<file path="src/rtl/uart_tx_sched.sv">
// Two-requester UART transmit scheduler: round-robin grant, serializer sequencing
// and start/data/parity/stop framing at one bit per CLK cycle.
module uart_tx_sched #(
  parameter int   DATA_W    = 8,
  parameter logic PRIO_INIT = 1'b1
) (
  input  logic              CLK,
  input  logic              RST,
  input  logic              REQ0_VALID,
  input  logic [DATA_W-1:0] REQ0_DATA,
  output logic              REQ0_READY,
  input  logic              REQ1_VALID,
  input  logic [DATA_W-1:0] REQ1_DATA,
  output logic              REQ1_READY,
  input  logic              PAR_EN,
  input  logic              PAR_TYP,
  output logic [DATA_W-1:0] SER_P_DATA,
  output logic              SER_DATA_VALID,
  output logic              SER_EN,
  input  logic              SER_DATA,
  output logic              TX_OUT,
  output logic              BUSY,
  output logic              GRANT_ID
);

  localparam int CNT_W = (DATA_W > 1) ? $clog2(DATA_W) : 1;
  localparam logic [CNT_W-1:0] LAST_BIT = CNT_W'(DATA_W - 1);

  typedef enum logic [2:0] {
    IDLE   = 3'd0,
    LOAD   = 3'd1,
    START  = 3'd2,
    DATA   = 3'd3,
    PARITY = 3'd4,
    STOP   = 3'd5
  } state_t;

  state_t            state_r;
  state_t            next_state_s;
  logic [CNT_W-1:0]  bit_cnt;
  logic [DATA_W-1:0] data_reg;
  logic              par_en_r;
  logic              par_typ_r;
  logic              last_grant;
  logic              grant_id_r;

  logic              any_valid_s;
  logic              arb_phase_s;
  logic              grant_s;
  logic              win1_s;

  function automatic logic parity_bit(input logic [DATA_W-1:0] d, input logic odd);
    return (^d) ^ odd;
  endfunction

  assign any_valid_s = REQ0_VALID | REQ1_VALID;
  assign arb_phase_s = (state_r == IDLE) || (state_r == STOP);
  assign grant_s     = arb_phase_s & any_valid_s & RST;
  // On a tie the requester that did not win last time takes the frame.
  assign win1_s      = (REQ0_VALID & REQ1_VALID) ? ~last_grant : REQ1_VALID;
  assign REQ0_READY  = grant_s & ~win1_s;
  assign REQ1_READY  = grant_s & win1_s;
  assign SER_P_DATA  = data_reg;
  assign GRANT_ID    = grant_id_r;

  // State register.
  always_ff @(posedge CLK or negedge RST) begin
    if (!RST) begin
      state_r <= IDLE;
    end else begin
      state_r <= next_state_s;
    end
  end

  // Bit counter and grant capture of byte, parity config and owner.
  always_ff @(posedge CLK or negedge RST) begin
    if (!RST) begin
      bit_cnt    <= {CNT_W{1'b0}};
      data_reg   <= {DATA_W{1'b0}};
      par_en_r   <= 1'b0;
      par_typ_r  <= 1'b0;
      last_grant <= PRIO_INIT;
      grant_id_r <= 1'b0;
    end else begin
      if (state_r == START) begin
        bit_cnt <= {CNT_W{1'b0}};
      end else if ((state_r == DATA) && (bit_cnt != LAST_BIT)) begin
        bit_cnt <= bit_cnt + CNT_W'(1);
      end else begin
        bit_cnt <= bit_cnt;
      end
      if (grant_s) begin
        data_reg   <= win1_s ? REQ1_DATA : REQ0_DATA;
        par_en_r   <= PAR_EN;
        par_typ_r  <= PAR_TYP;
        last_grant <= win1_s;
        grant_id_r <= win1_s;
      end else begin
        data_reg   <= data_reg;
        par_en_r   <= par_en_r;
        par_typ_r  <= par_typ_r;
        last_grant <= last_grant;
        grant_id_r <= grant_id_r;
      end
    end
  end

  // Next-state decode.
  always_comb begin
    next_state_s = state_r;
    case (state_r)
      IDLE: begin
        if (any_valid_s) next_state_s = LOAD;
        else             next_state_s = IDLE;
      end
      LOAD:  next_state_s = START;
      START: next_state_s = DATA;
      DATA: begin
        if (bit_cnt == LAST_BIT) next_state_s = par_en_r ? PARITY : STOP;
        else                     next_state_s = DATA;
      end
      PARITY: next_state_s = STOP;
      STOP: begin
        if (any_valid_s) next_state_s = LOAD;
        else             next_state_s = IDLE;
      end
      default: next_state_s = IDLE;
    endcase
  end

  // Line and serializer control decode.
  always_comb begin
    TX_OUT         = 1'b1;
    BUSY           = 1'b1;
    SER_EN         = 1'b0;
    SER_DATA_VALID = 1'b0;
    case (state_r)
      IDLE:   BUSY = 1'b0;
      LOAD:   SER_DATA_VALID = 1'b1;
      START: begin
        TX_OUT = 1'b0;
        SER_EN = 1'b1;
      end
      DATA: begin
        TX_OUT = SER_DATA;
        SER_EN = (bit_cnt != LAST_BIT);
      end
      PARITY: TX_OUT = parity_bit(data_reg, par_typ_r);
      STOP:   TX_OUT = 1'b1;
      default: begin
        TX_OUT = 1'b1;
        BUSY   = 1'b0;
      end
    endcase
  end

endmodule

</file>
<file path="config.mk">
export PLATFORM = asap7
export DESIGN_NAME = uart_tx_sched
export DESIGN_NICKNAME = d
export VERILOG_FILES = /design/src/rtl/uart_tx_sched.sv
export SDC_FILE = /design/constraint.sdc
export NUM_CORES = 1
export LEC_CHECK = 0
export BUFFER_PORTS_ARGS = -buffer_cell BUFx2_ASAP7_75t_R
export CAP_MARGIN = 20
export CORE_AREA = 1 1 8.7 8.9
export CORNER = BC
export DETAILED_ROUTE_END_ITERATION = 10
export DIE_AREA = 0 0 9.7 9.9
export GPL_ROUTABILITY_DRIVEN = 0
export GPL_TIMING_DRIVEN = 0
export PLACE_DENSITY = 0.63
export SETUP_SLACK_MARGIN = 50.0
export SLEW_MARGIN = 10
export SYNTH_ARGS = -nofsm -noshare
export SYNTH_HDL_FRONTEND = slang
export SYNTH_SLANG_ARGS = --single-unit
</file>
<file path="constraint.sdc">
# times in ps, capacitances in fF
create_clock -name CLK -period 180 [get_ports CLK]
set_clock_uncertainty 5 [all_clocks]
set_input_delay 36 -clock CLK [delete_from_list [all_inputs] [get_ports CLK]]
set_output_delay 36 -clock CLK [all_outputs]
set_load 0.5 [all_outputs]
</file>
==> metrics.yaml, run 1 <==
cts:
  path_clk_slew_ps: 24
  insertion_delay_ps: 34
  clock_sinks: 18
  cts-root-buf: "BUFx2"
  cts_buffers: 3
  htreeDepth: 1
  max-clock-path-buffers: 2
  cts_tree: "done"
routing:
  drt_wl_total_um: 399
  ant_nets: 0
  routed_via_density: 5.14
  dr.pass1.iters: 4
  initialDrtViolationCount: 28
  num_vias: 1429
  post_drt_wl_per_cell_um: 1.44
  post-route-drc-count: 0
final_layout:
  syn_to_final_growth_pct: 68.1
  fin_util: 0.481
  drive_above_1_share: 0.581
  fin_nets: 246
  n_antenna_cell: 0
  fillers: 299
yosys:
  synth_xor_area_frac: 0.0888
  yosysTopAreaCellShare: 0.411
  ys.flop_type: "DFFASRHQNx1"
  netlist_instances: 119
  synth_compound_area_frac: 0.227
  ys_top_cells_by_area: "DFFASRHQNx1 (41%), NAND2x1 (6.9%), XNOR2x2 (6.8%)"
  syn_area_per_cell_um2: 0.139
  yosysUniqueCellTypes: 24
  synth_comb_area_leader: "compound AO/OA/AOI/OAI gates"
  yosys.area_share.simple: 0.150
  yosysWarningCount: 1
  syn_area_um2: 16.6
  synth_top_area_cell: "DFFASRHQNx1"
  synth-adder-area-share: 0.00791
  yosysSeqAreaShare: 0.411
  synth.ff_latch_count: 18
  async_flop_share: 1.00
floorplanning:
  io_pins: 38
  initial_utilization: 0.286
  die_area_um2: 96.0
  die_w_um: 9.70
  rows: 28
  die_h_um: 9.90
  fp.coreArea_um2: 58.0
worst_setup_path:
  arrival_ps: 197
  critical_path.max_fanout: 2
  end_kind: "output port"
  reg2reg_setup_slack_ps: -16
  ff2ff_path_depth: 8
  reg2reg_from: "state_r[2]"
  cp.required_ps: 139
  r2r_end: "SER_P_DATA[5]"
  path_class: "reg2out"
  cp-start-kind: "flop"
min_path:
  hold_end: "par_typ_r"
  whs_path_depth: 2
  worstHoldStart: "PAR_TYP"
  min_path_type: "in2reg"
global_routing:
  gr-total-overflow: 0
  grt_max_degree: 18
  grt_usage: 0.0512
  grt_pass1_vias: 1343
  grt_pass1_wl_um: 623
run_status:
  status: "finished with violations"
  violations: "negative setup slack"
placement:
  dp.final_hpwl_um: 247
  io_buffers: 37
power_and_ir_drop:
  leakage_nw: 19.4
  vdd_drop_max_mv: 12.5
  power_density_mw_per_mm2: 44900
sta:
  hold_ws_ps: 7.25
  fin_crit_sh: 1.32
  finalSetupViolCount: 17
  fin_crit_ps: 238
  slew_viol_final: 0
  max_freq_mhz: 4210
  worst_pin_slew_ps: 58.9
  timing_hold_violations_final: 0
  slew_headroom: 0.816
  worst_slack_ps: -57.8
  rsz0062_at_grt: "yes"
flow_run:
  maxCapViolations: 0
==> synthesized netlist by cell type, types with 2 or more instances <==
master / instances
AOI21x1: 9
NOR2x1: 5
OA211x2: 9
AOI22x1: 2
XNOR2x2: 7
OAI21x1: 2
NAND2x1: 13
BUFx6f: 3
AND2x2: 2
AND3x1: 3
AO21x1: 8
OA21x2: 3
INVx1: 24
DFFASRHQNx1: 18
XNOR2x1: 2
==> placed cells by master (no fill, tap or decap), drive strengths merged <==
master and instances:
AND2 3, AND3 3, AO21 8, AO22 1
AOI21 9, AOI22 2, BUF 91, DFFASRHQN 18
INV 24, MAJ 1, NAND2 14, NOR2 5
OA21 3, OA211 9, OAI21 2, OR2 1
OR4 1, TIEHI 18, XNOR2 9
==> cells by family (layout without fill, tap and decap cells) <==
family	count (synthesis)	in the layout
fa+ha+maj	1	1
compound gates	34	34
buf+inv	29	115
xor+xnor	9	9
flops	18	18
other cells	1	18
simple gates	27	27
==> worst max-delay path, stage by stage, from the launching register on <==
cell         delay, ps
DFFASRHQNx1         48
XNOR2x2             29
XNOR2x1             15
XNOR2x2             21
XNOR2x2             26
AOI22x1             11
BUFx3               13
==> worst max path at each step <==
stage | cells after the start | to | startpoint
floorplan | 5 | TX_OUT | SER_P_DATA[5]
global placement | 6 | SER_P_DATA[3] | RST
detailed placement | 6 | SER_P_DATA[5] | RST
CTS | 6 | TX_OUT | SER_P_DATA[4]
global route | 6 | TX_OUT | SER_P_DATA[5]
finish | 6 | TX_OUT | SER_P_DATA[4]
==> power by group <==
part / total, W / leakage (nW) / switching, W / internal (W)
clock: 0.0000964 / 0.283 / 0.0000489 / 0.0000476
combinational: 0.000839 / 16.9 / 0.000300 / 0.000539
sequential: 0.000316 / 2.17 / 0.0000614 / 0.000255
==> flip-flops by register name (all words and copies together), names as in the netlist <==
signal      count
GRANT_ID        1
SER_P_DATA      8
bit_cnt         3
last_grant      1
par_en_r        1
par_typ_r       1
state_r         3
==> final cells by class <==
type	instances	area, µm²	area share
multi-input cells	71	8.27	0.296
repair buffers	82	7.83	0.281
flip-flops and latches	18	6.82	0.245
well taps	56	1.63	0.0585
inverters	24	1.20	0.0429
plain buffers	5	0.962	0.0345
tie cells	18	0.787	0.0282
clock buffers	4	0.394	0.0141
==> repair_timing <==
| item | CTS | global route |
|---|---|---|
| pin swaps | 8 | 12 |
| gates resized for setup | 36 | 17 |
| hold buffers | 3 | 0 |
| hold endpoints to repair | 17 | 0 |
| cloned | 1 | 1 |
| setup buffers | 23 | 17 |
| endpoints found under the setup margin | 33 | 33 |
==> metal layers <==
| layer | global-route usage | wire length (µm) | vias to the layer above |
|---|---|---|---|
| M4 | 0.0244 | 36 | 22 |
| M6 | 0 | 0 | 0 |
| M2 | 0.113 | 162 | 758 |
| M5 | 0.0224 | 20 | 0 |
| M3 | 0.0924 | 179 | 86 |
| M1 | - | - | 563 |
| M7 | 0 | 0 | - |
==> metrics by stage <==
stage | worst slack, ps | setup TNS [ps] | cell area [µm²] | instances | total power (W)
after floorplan | -5.82 | -23.6 | 17.6 | 136 | 0.000799
after global placement | -33.5 | -344 | 21.9 | 229 | 0.000906
after detailed placement | -33.7 | -345 | 21.9 | 229 | 0.000908
after CTS | -58.9 | -159 | 25.7 | 260 | 0.00116
after global routing | -64.7 | -349 | 27.9 | 278 | 0.00130
final | -57.8 | -281 | 27.9 | 278 | 0.00125
Power figures use the tool's default switching activity.
==> run 2: changes to the inputs <==
--- a/config.mk
+++ b/config.mk
@@ -12,10 +12,9 @@
 export DETAILED_ROUTE_END_ITERATION = 10
 export DIE_AREA = 0 0 9.7 9.9
 export GPL_ROUTABILITY_DRIVEN = 0
-export GPL_TIMING_DRIVEN = 0
 export PLACE_DENSITY = 0.63
 export SETUP_SLACK_MARGIN = 50.0
-export SLEW_MARGIN = 10
+export SLEW_MARGIN = 0
 export SYNTH_ARGS = -nofsm -noshare
 export SYNTH_HDL_FRONTEND = slang
 export SYNTH_SLANG_ARGS = --single-unit
==> constraint.sdc (replaced) <==
# times in ps, capacitances in fF
create_clock -name CLK -period 180 [get_ports CLK]
set_clock_uncertainty 5 [all_clocks]
set_input_delay 9 -clock CLK [delete_from_list [all_inputs] [get_ports CLK]]
set_output_delay 9 -clock CLK [all_outputs]
set_load 0.5 [all_outputs]
==> metrics.yaml, run 2 (synthesis gave the netlist of run 1 again) <==
run_status:
  status: "finished with violations"
  violations: "negative setup slack"
worst_setup_path:
  ff2ff_path_depth: 6  # -2
  path_class: "reg2out"
  crit_path_top_delay_cell: "DFFASRHQNx1"
  path_cells: "XNOR2x2 > XNOR2x1 > XNOR2x2 > XNOR2x2 > AOI22x1 > BUFx3"
  critical_path.max_fanout: 2  # unchanged
  r2r_end: "bit_cnt[0]"
  slowest_delay_ps: 47  # about the same
  cp-start-kind: "flop"
  reg2reg_setup_slack_ps: 15  # +31 ps
  cp.required_ps: 166  # +27 ps
  cpMostUsedCell: "XNOR2x2"
  arrival_ps: 195  # about the same
  reg2reg_from: "state_r[1]"
  end_kind: "output port"
sta:
  slew_viol_final: 0  # unchanged
  worst_slack_ps: -29.3  # +28.5 ps
  max_freq_mhz: 4780  # +14%
  timing_hold_violations_final: 0  # unchanged
  fin_crit_sh: 1.16  # -0.158
  fin_crit_ps: 209  # -28.5 ps
  worst_pin_slew_ps: 43.1  # -15.8 ps
  slew_headroom: 0.865  # +0.0493
  finalSetupViolCount: 1  # -16
  rsz0062_at_grt: "yes"
  hold_ws_ps: 4.45  # -2.80 ps
  fin_tns_setup_ps: -29.3  # +251 ps
final_layout:
  n_antenna_cell: 0  # unchanged
  largest_reg_flops: 8  # unchanged
  drive_above_1_share: 0.575  # -0.00586
  fin_area_um2: 27.0  # -3.1%
  finalNonFillerCells: 282  # +1.4%
  syn_to_final_growth_pct: 62.8
  final_common_cell: "BUFx2"
  fillers: 310  # +3.7%
  most-common-layout-cells: "BUFx2 (53), BUFx3 (27), DFFASRHQNx1 (18), TIEHIx1 (18), INVx1 (17)"
  fin_nets: 250  # +1.6%
global_routing:
  use_m3: 0.109  # +0.0166
  grt_usage: 0.0527  # +0.00149
  grt_use_m4: 0.0211  # -0.00331
  use_m2: 0.109  # -0.00396
  grt_pass1_vias: 1443  # +7.4%
  grt_max_degree: 19  # +1
  grt_pass1_wl_um: 651  # +4.5%
  top_usage_layer: "M3"
  gr-total-overflow: 0  # unchanged
routing:
  post_drt_wl_per_cell_um: 1.35  # -5.6%
  routed_via_density: 4.94  # -3.8%
  post-route-drc-count: 0  # unchanged
  ant_nets: 0  # unchanged
  dr.pass1.iters: 3  # -1
  initialDrtViolationCount: 13  # -54%
  drt_wl_total_um: 382  # -4.3%
  num_vias: 1394  # -2.4%
cts:
  htreeDepth: 1  # unchanged
  insertion_delay_ps: 33  # about the same
  cts_tree: "done"
  clock_sinks: 18  # unchanged
  max-clock-path-buffers: 2  # unchanged
  cts-root-buf: "BUFx2"
  cts_buffers: 3  # unchanged
  path_clk_slew_ps: 24  # about the same
placement:
  pre_cts_slack_ps: 9.20  # +42.9 ps
  dp.final_hpwl_um: 261  # +5.4%
  io_buffers: 37  # unchanged
  dpl_cell_area_um2: 21.5  # -1.7%
  place_inst: 232  # +1.3%
floorplanning:
  die_h_um: 9.90  # unchanged
  rows: 28  # unchanged
  initial_utilization: 0.286  # unchanged
  io_pins: 38  # unchanged
  die_area_um2: 96.0  # unchanged
  die_w_um: 9.70  # unchanged
  fp.coreArea_um2: 58.0  # unchanged
min_path:
  min_path_type: "in2async"
power_and_ir_drop:
  vdd_drop_max_mv: 8.49  # -32%
  power_density_mw_per_mm2: 42400  # -5.6%
  leakage_nw: 17.1  # -12%
flow_run:
  maxCapViolations: 0  # unchanged
run 2: changes by cell type in the layout (fill, tap and decap cells not counted), sizes merged:
cell / previous run / this run
BUF: 91 / 95
run 2: what timing repair did:
item	CTS	global route
setup buffers	18	5
hold buffers	22	0
hold endpoints to repair	28	0
gates cloned	1	0
resized for setup	29	6
pin swaps	8	6
endpoints found under the setup margin	27	29
run 2: layer usage:
layer  routed length (µm)  part of all wire
M6                      0                 0
M2                    143              0.37
M5                     15             0.039
M3                    189              0.49
M4                     34             0.089
M7                      0                 0
run 2: final cells by class:
cell class | instances | area [µm²] | area share
well taps | 56 | 1.63 | 0.0604
inverters | 24 | 1.18 | 0.0437
clock buffers | 4 | 0.394 | 0.0146
flip-flops and latches | 18 | 6.82 | 0.253
multi-input cells | 71 | 8.03 | 0.297
tie cells | 18 | 0.787 | 0.0291
repair buffers | 91 | 8.16 | 0.302
run 2: report_power, final:
part	switching [W]	internal, W	total (W)
Clock	0.0000479	0.0000475	0.0000955
Combinational	0.000270	0.000457	0.000727
Sequential	0.0000678	0.000255	0.000323
Total	0.000386	0.000759	0.00114
run 2: critical path, delay by kind of cell, from the launching register on:
family,cells,cell delay (ps)
flip-flops,1,47
XOR/XNOR,4,91
AO/OA/AOI/OAI,1,9
buffers and inverters,1,13
run 2: how the worst max path moves through the flow:
stage	slack, ps	to	startpoint	cells past startpoint
floorplan	2	SER_P_DATA[3]	state_r[1]	5
global placement	10	TX_OUT	SER_P_DATA[5]	6
detailed placement	9	TX_OUT	SER_P_DATA[0]	6
CTS	-29	TX_OUT	SER_P_DATA[0]	6
global route	-34	TX_OUT	SER_P_DATA[0]	6
finish	-29	TX_OUT	SER_P_DATA[6]	6
run 2: metrics by stage:
step,utilization,power [W]
floorplan,-,0.000786
global placement,0.372,0.000900
detailed placement,0.372,0.000905
CTS,0.455,0.00110
global route,0.466,0.00119
finish,0.466,0.00114
==> run 3: changes to the inputs <==
--- a/config.mk
+++ b/config.mk
@@ -13,7 +13,7 @@
 export DIE_AREA = 0 0 9.7 9.9
 export GPL_ROUTABILITY_DRIVEN = 0
 export PLACE_DENSITY = 0.63
-export SETUP_SLACK_MARGIN = 50.0
+export SETUP_SLACK_MARGIN = 2.0
 export SLEW_MARGIN = 0
 export SYNTH_ARGS = -nofsm -noshare
 export SYNTH_HDL_FRONTEND = slang
==> metrics.yaml, run 3 (synthesis gave the netlist of run 1 again) <==
power_and_ir_drop:
  power_density_mw_per_mm2: 40800  # -3.6%
  vdd_drop_max_mv: 7.16  # -16%
  leakage_nw: 14.2  # -17%
min_path:
  min_path_type: "in2reg"
  whs_path_depth: 4
sta:
  hold_ws_ps: 5.71  # +1.26 ps
  fin_tns_setup_ps: -27.5  # +1.80 ps
  worst_slack_ps: -27.5  # +1.80 ps
  slew_viol_final: 0  # unchanged
  max_freq_mhz: 4820  # +0.87%
  slew_headroom: 0.864  # -0.00152
  rsz0062_at_grt: "yes"
  timing_hold_violations_final: 0  # unchanged
  fin_crit_sh: 1.15  # -0.00999
  fin_crit_ps: 208  # -1.80 ps
  finalSetupViolCount: 1  # unchanged
  worst_pin_slew_ps: 43.6  # +0.488 ps
worst_setup_path:
  timing.critical_path.buf_inv: 1  # unchanged
  critical_path.max_fanout: 2  # unchanged
  path_class: "reg2out"
  slowest_delay_ps: 47  # about the same
  cp.required_ps: 166  # about the same
  critical_path.top_delay_family: "XOR/XNOR gates"
  cp-start-kind: "flop"
  path_cells: "XNOR2x2 > XNOR2x1 > XNOR2x2 > XNOR2x2 > AOI22x1 > BUFx3"
  crit_path_top_delay_cell: "DFFASRHQNx1"
  cpMostUsedCell: "XNOR2x2"
  end_kind: "output port"
  path_depth: 6  # unchanged
  arrival_ps: 194  # -2 ps
  ff2ff_path_depth: 5  # -1
run_status:
  violations: "negative setup slack"
  status: "finished with violations"
cts:
  max-clock-path-buffers: 2  # unchanged
  cts_buffers: 3  # unchanged
  htreeDepth: 1  # unchanged
  insertion_delay_ps: 32  # about the same
  clock_sinks: 18  # unchanged
  cts-root-buf: "BUFx2"
  cts_tree: "done"
  path_clk_slew_ps: 21  # -3 ps
routing:
  m2_length_um: 133  # -7.0%
  dr.pass1.iters: 4  # +1
  drt_wl_total_um: 354  # -7.3%
  m4_wirelength_um: 41  # +21%
  wl_m3_um: 165  # -13%
  initialDrtViolationCount: 51  # +38
  post_drt_wl_per_cell_um: 1.32  # -2.9%
  post-route-drc-count: 0  # unchanged
  routed_via_density: 4.87  # -1.5%
  num_vias: 1310  # -6.0%
  ant_nets: 0  # unchanged
floorplanning:
  die_w_um: 9.70  # unchanged
  rows: 28  # unchanged
  io_pins: 38  # unchanged
  die_h_um: 9.90  # unchanged
  initial_utilization: 0.286  # unchanged
  die_area_um2: 96.0  # unchanged
  fp.coreArea_um2: 58.0  # unchanged
final_layout:
  fin_nets: 238  # -4.8%
  syn_to_final_growth_pct: 49.2
  drive_above_1_share: 0.516  # -0.0588
  n_antenna_cell: 0  # unchanged
  most-common-layout-cells: "BUFx2 (60), INVx1 (23), BUFx3 (19), DFFASRHQNx1 (18), TIEHIx1 (18)"
  largest_reg_flops: 8  # unchanged
  final_common_cell: "BUFx2"
  finalNonFillerCells: 269  # -4.6%
flow_run:
  maxCapViolations: 0  # unchanged
global_routing:
  grt_usage: 0.0468  # -0.00583
  gr-total-overflow: 0  # unchanged
  grt_pass1_wl_um: 583  # -10%
  grt_max_degree: 19  # unchanged
  grt_pass1_vias: 1255  # -13%
placement:
  place_inst: 233  # +0.43%
  pre_cts_slack_ps: 9.09  # -0.108 ps
  dp.final_hpwl_um: 261  # +0.27%
  io_buffers: 37  # unchanged
## run 3: worst paths after layout
kind | start | to | slack [ps]
setup / recovery | SER_P_DATA[0] | TX_OUT | -28
hold / removal | PAR_EN | par_en_r | 6
setup reg to reg | state_r[0] | SER_P_DATA[7] | 10
hold reg to reg | last_grant | last_grant | 34
max in group asynchronous | RST | last_grant | 133
min in group asynchronous | RST | SER_P_DATA[3] | 7
## run 3: cell type report
| cell class | instances | area [µm²] |
|---|---|---|
| fillers | 305 | 33.2 |
| clock buffers | 3 | 0.219 |
| tie cells | 18 | 0.787 |
| repair buffers | 79 | 6.25 |
| well taps | 56 | 1.63 |
| flip-flops and latches | 18 | 6.82 |
| multi-input cells | 71 | 7.98 |
| inverters | 24 | 1.06 |
## run 3: timing repair
| action | 4_1_cts | 5_1_grt |
|---|---|---|
| endpoints found under the setup margin | 3 | 10 |
| hold endpoints to repair | 29 | 0 |
| resized for setup | 3 | 5 |
| pin swaps | 6 | 3 |
| cloned | 0 | 0 |
| hold buffers | 23 | 0 |
| setup buffers | 5 | 5 |
## run 3: per-stage QoR
step | area [µm²] | util | total power (W)
after floorplan | 17.3 | - | 0.000787
after global placement | 21.6 | 0.373 | 0.000903
after detailed placement | 21.6 | 0.373 | 0.000907
after CTS | 24.2 | 0.417 | 0.00100
after global routing | 24.8 | 0.427 | 0.00105
final | 24.8 | 0.427 | 0.00101
## run 3: metal layers
| metal | vias up | part of all wire | GRT usage |
|---|---|---|---|
| M7 | - | 0 | 0 |
| M3 | 83 | 0.47 | 0.0849 |
| M6 | 0 | 0 | 0 |
| M1 | 546 | - | - |
| M5 | 0 | 0.040 | 0.0167 |
| M4 | 22 | 0.12 | 0.0244 |
| M2 | 659 | 0.38 | 0.104 |
## run 3: worst register-to-register path, stage by stage, from the launching register on
cell	delay (ps)
DFFASRHQNx1	50
XNOR2x1	25
AND2x4	20
BUFx6f	17
OA211x2	31
AOI21x1	9
## run 3: report_power, final
part | leakage (nW) | switching [W] | internal [W]
registers | 2.17 | 0.0000670 | 0.000255
logic | 11.9 | 0.000243 | 0.000380
clock network | 0.130 | 0.0000429 | 0.0000228
total | 14.2 | 0.000353 | 0.000658
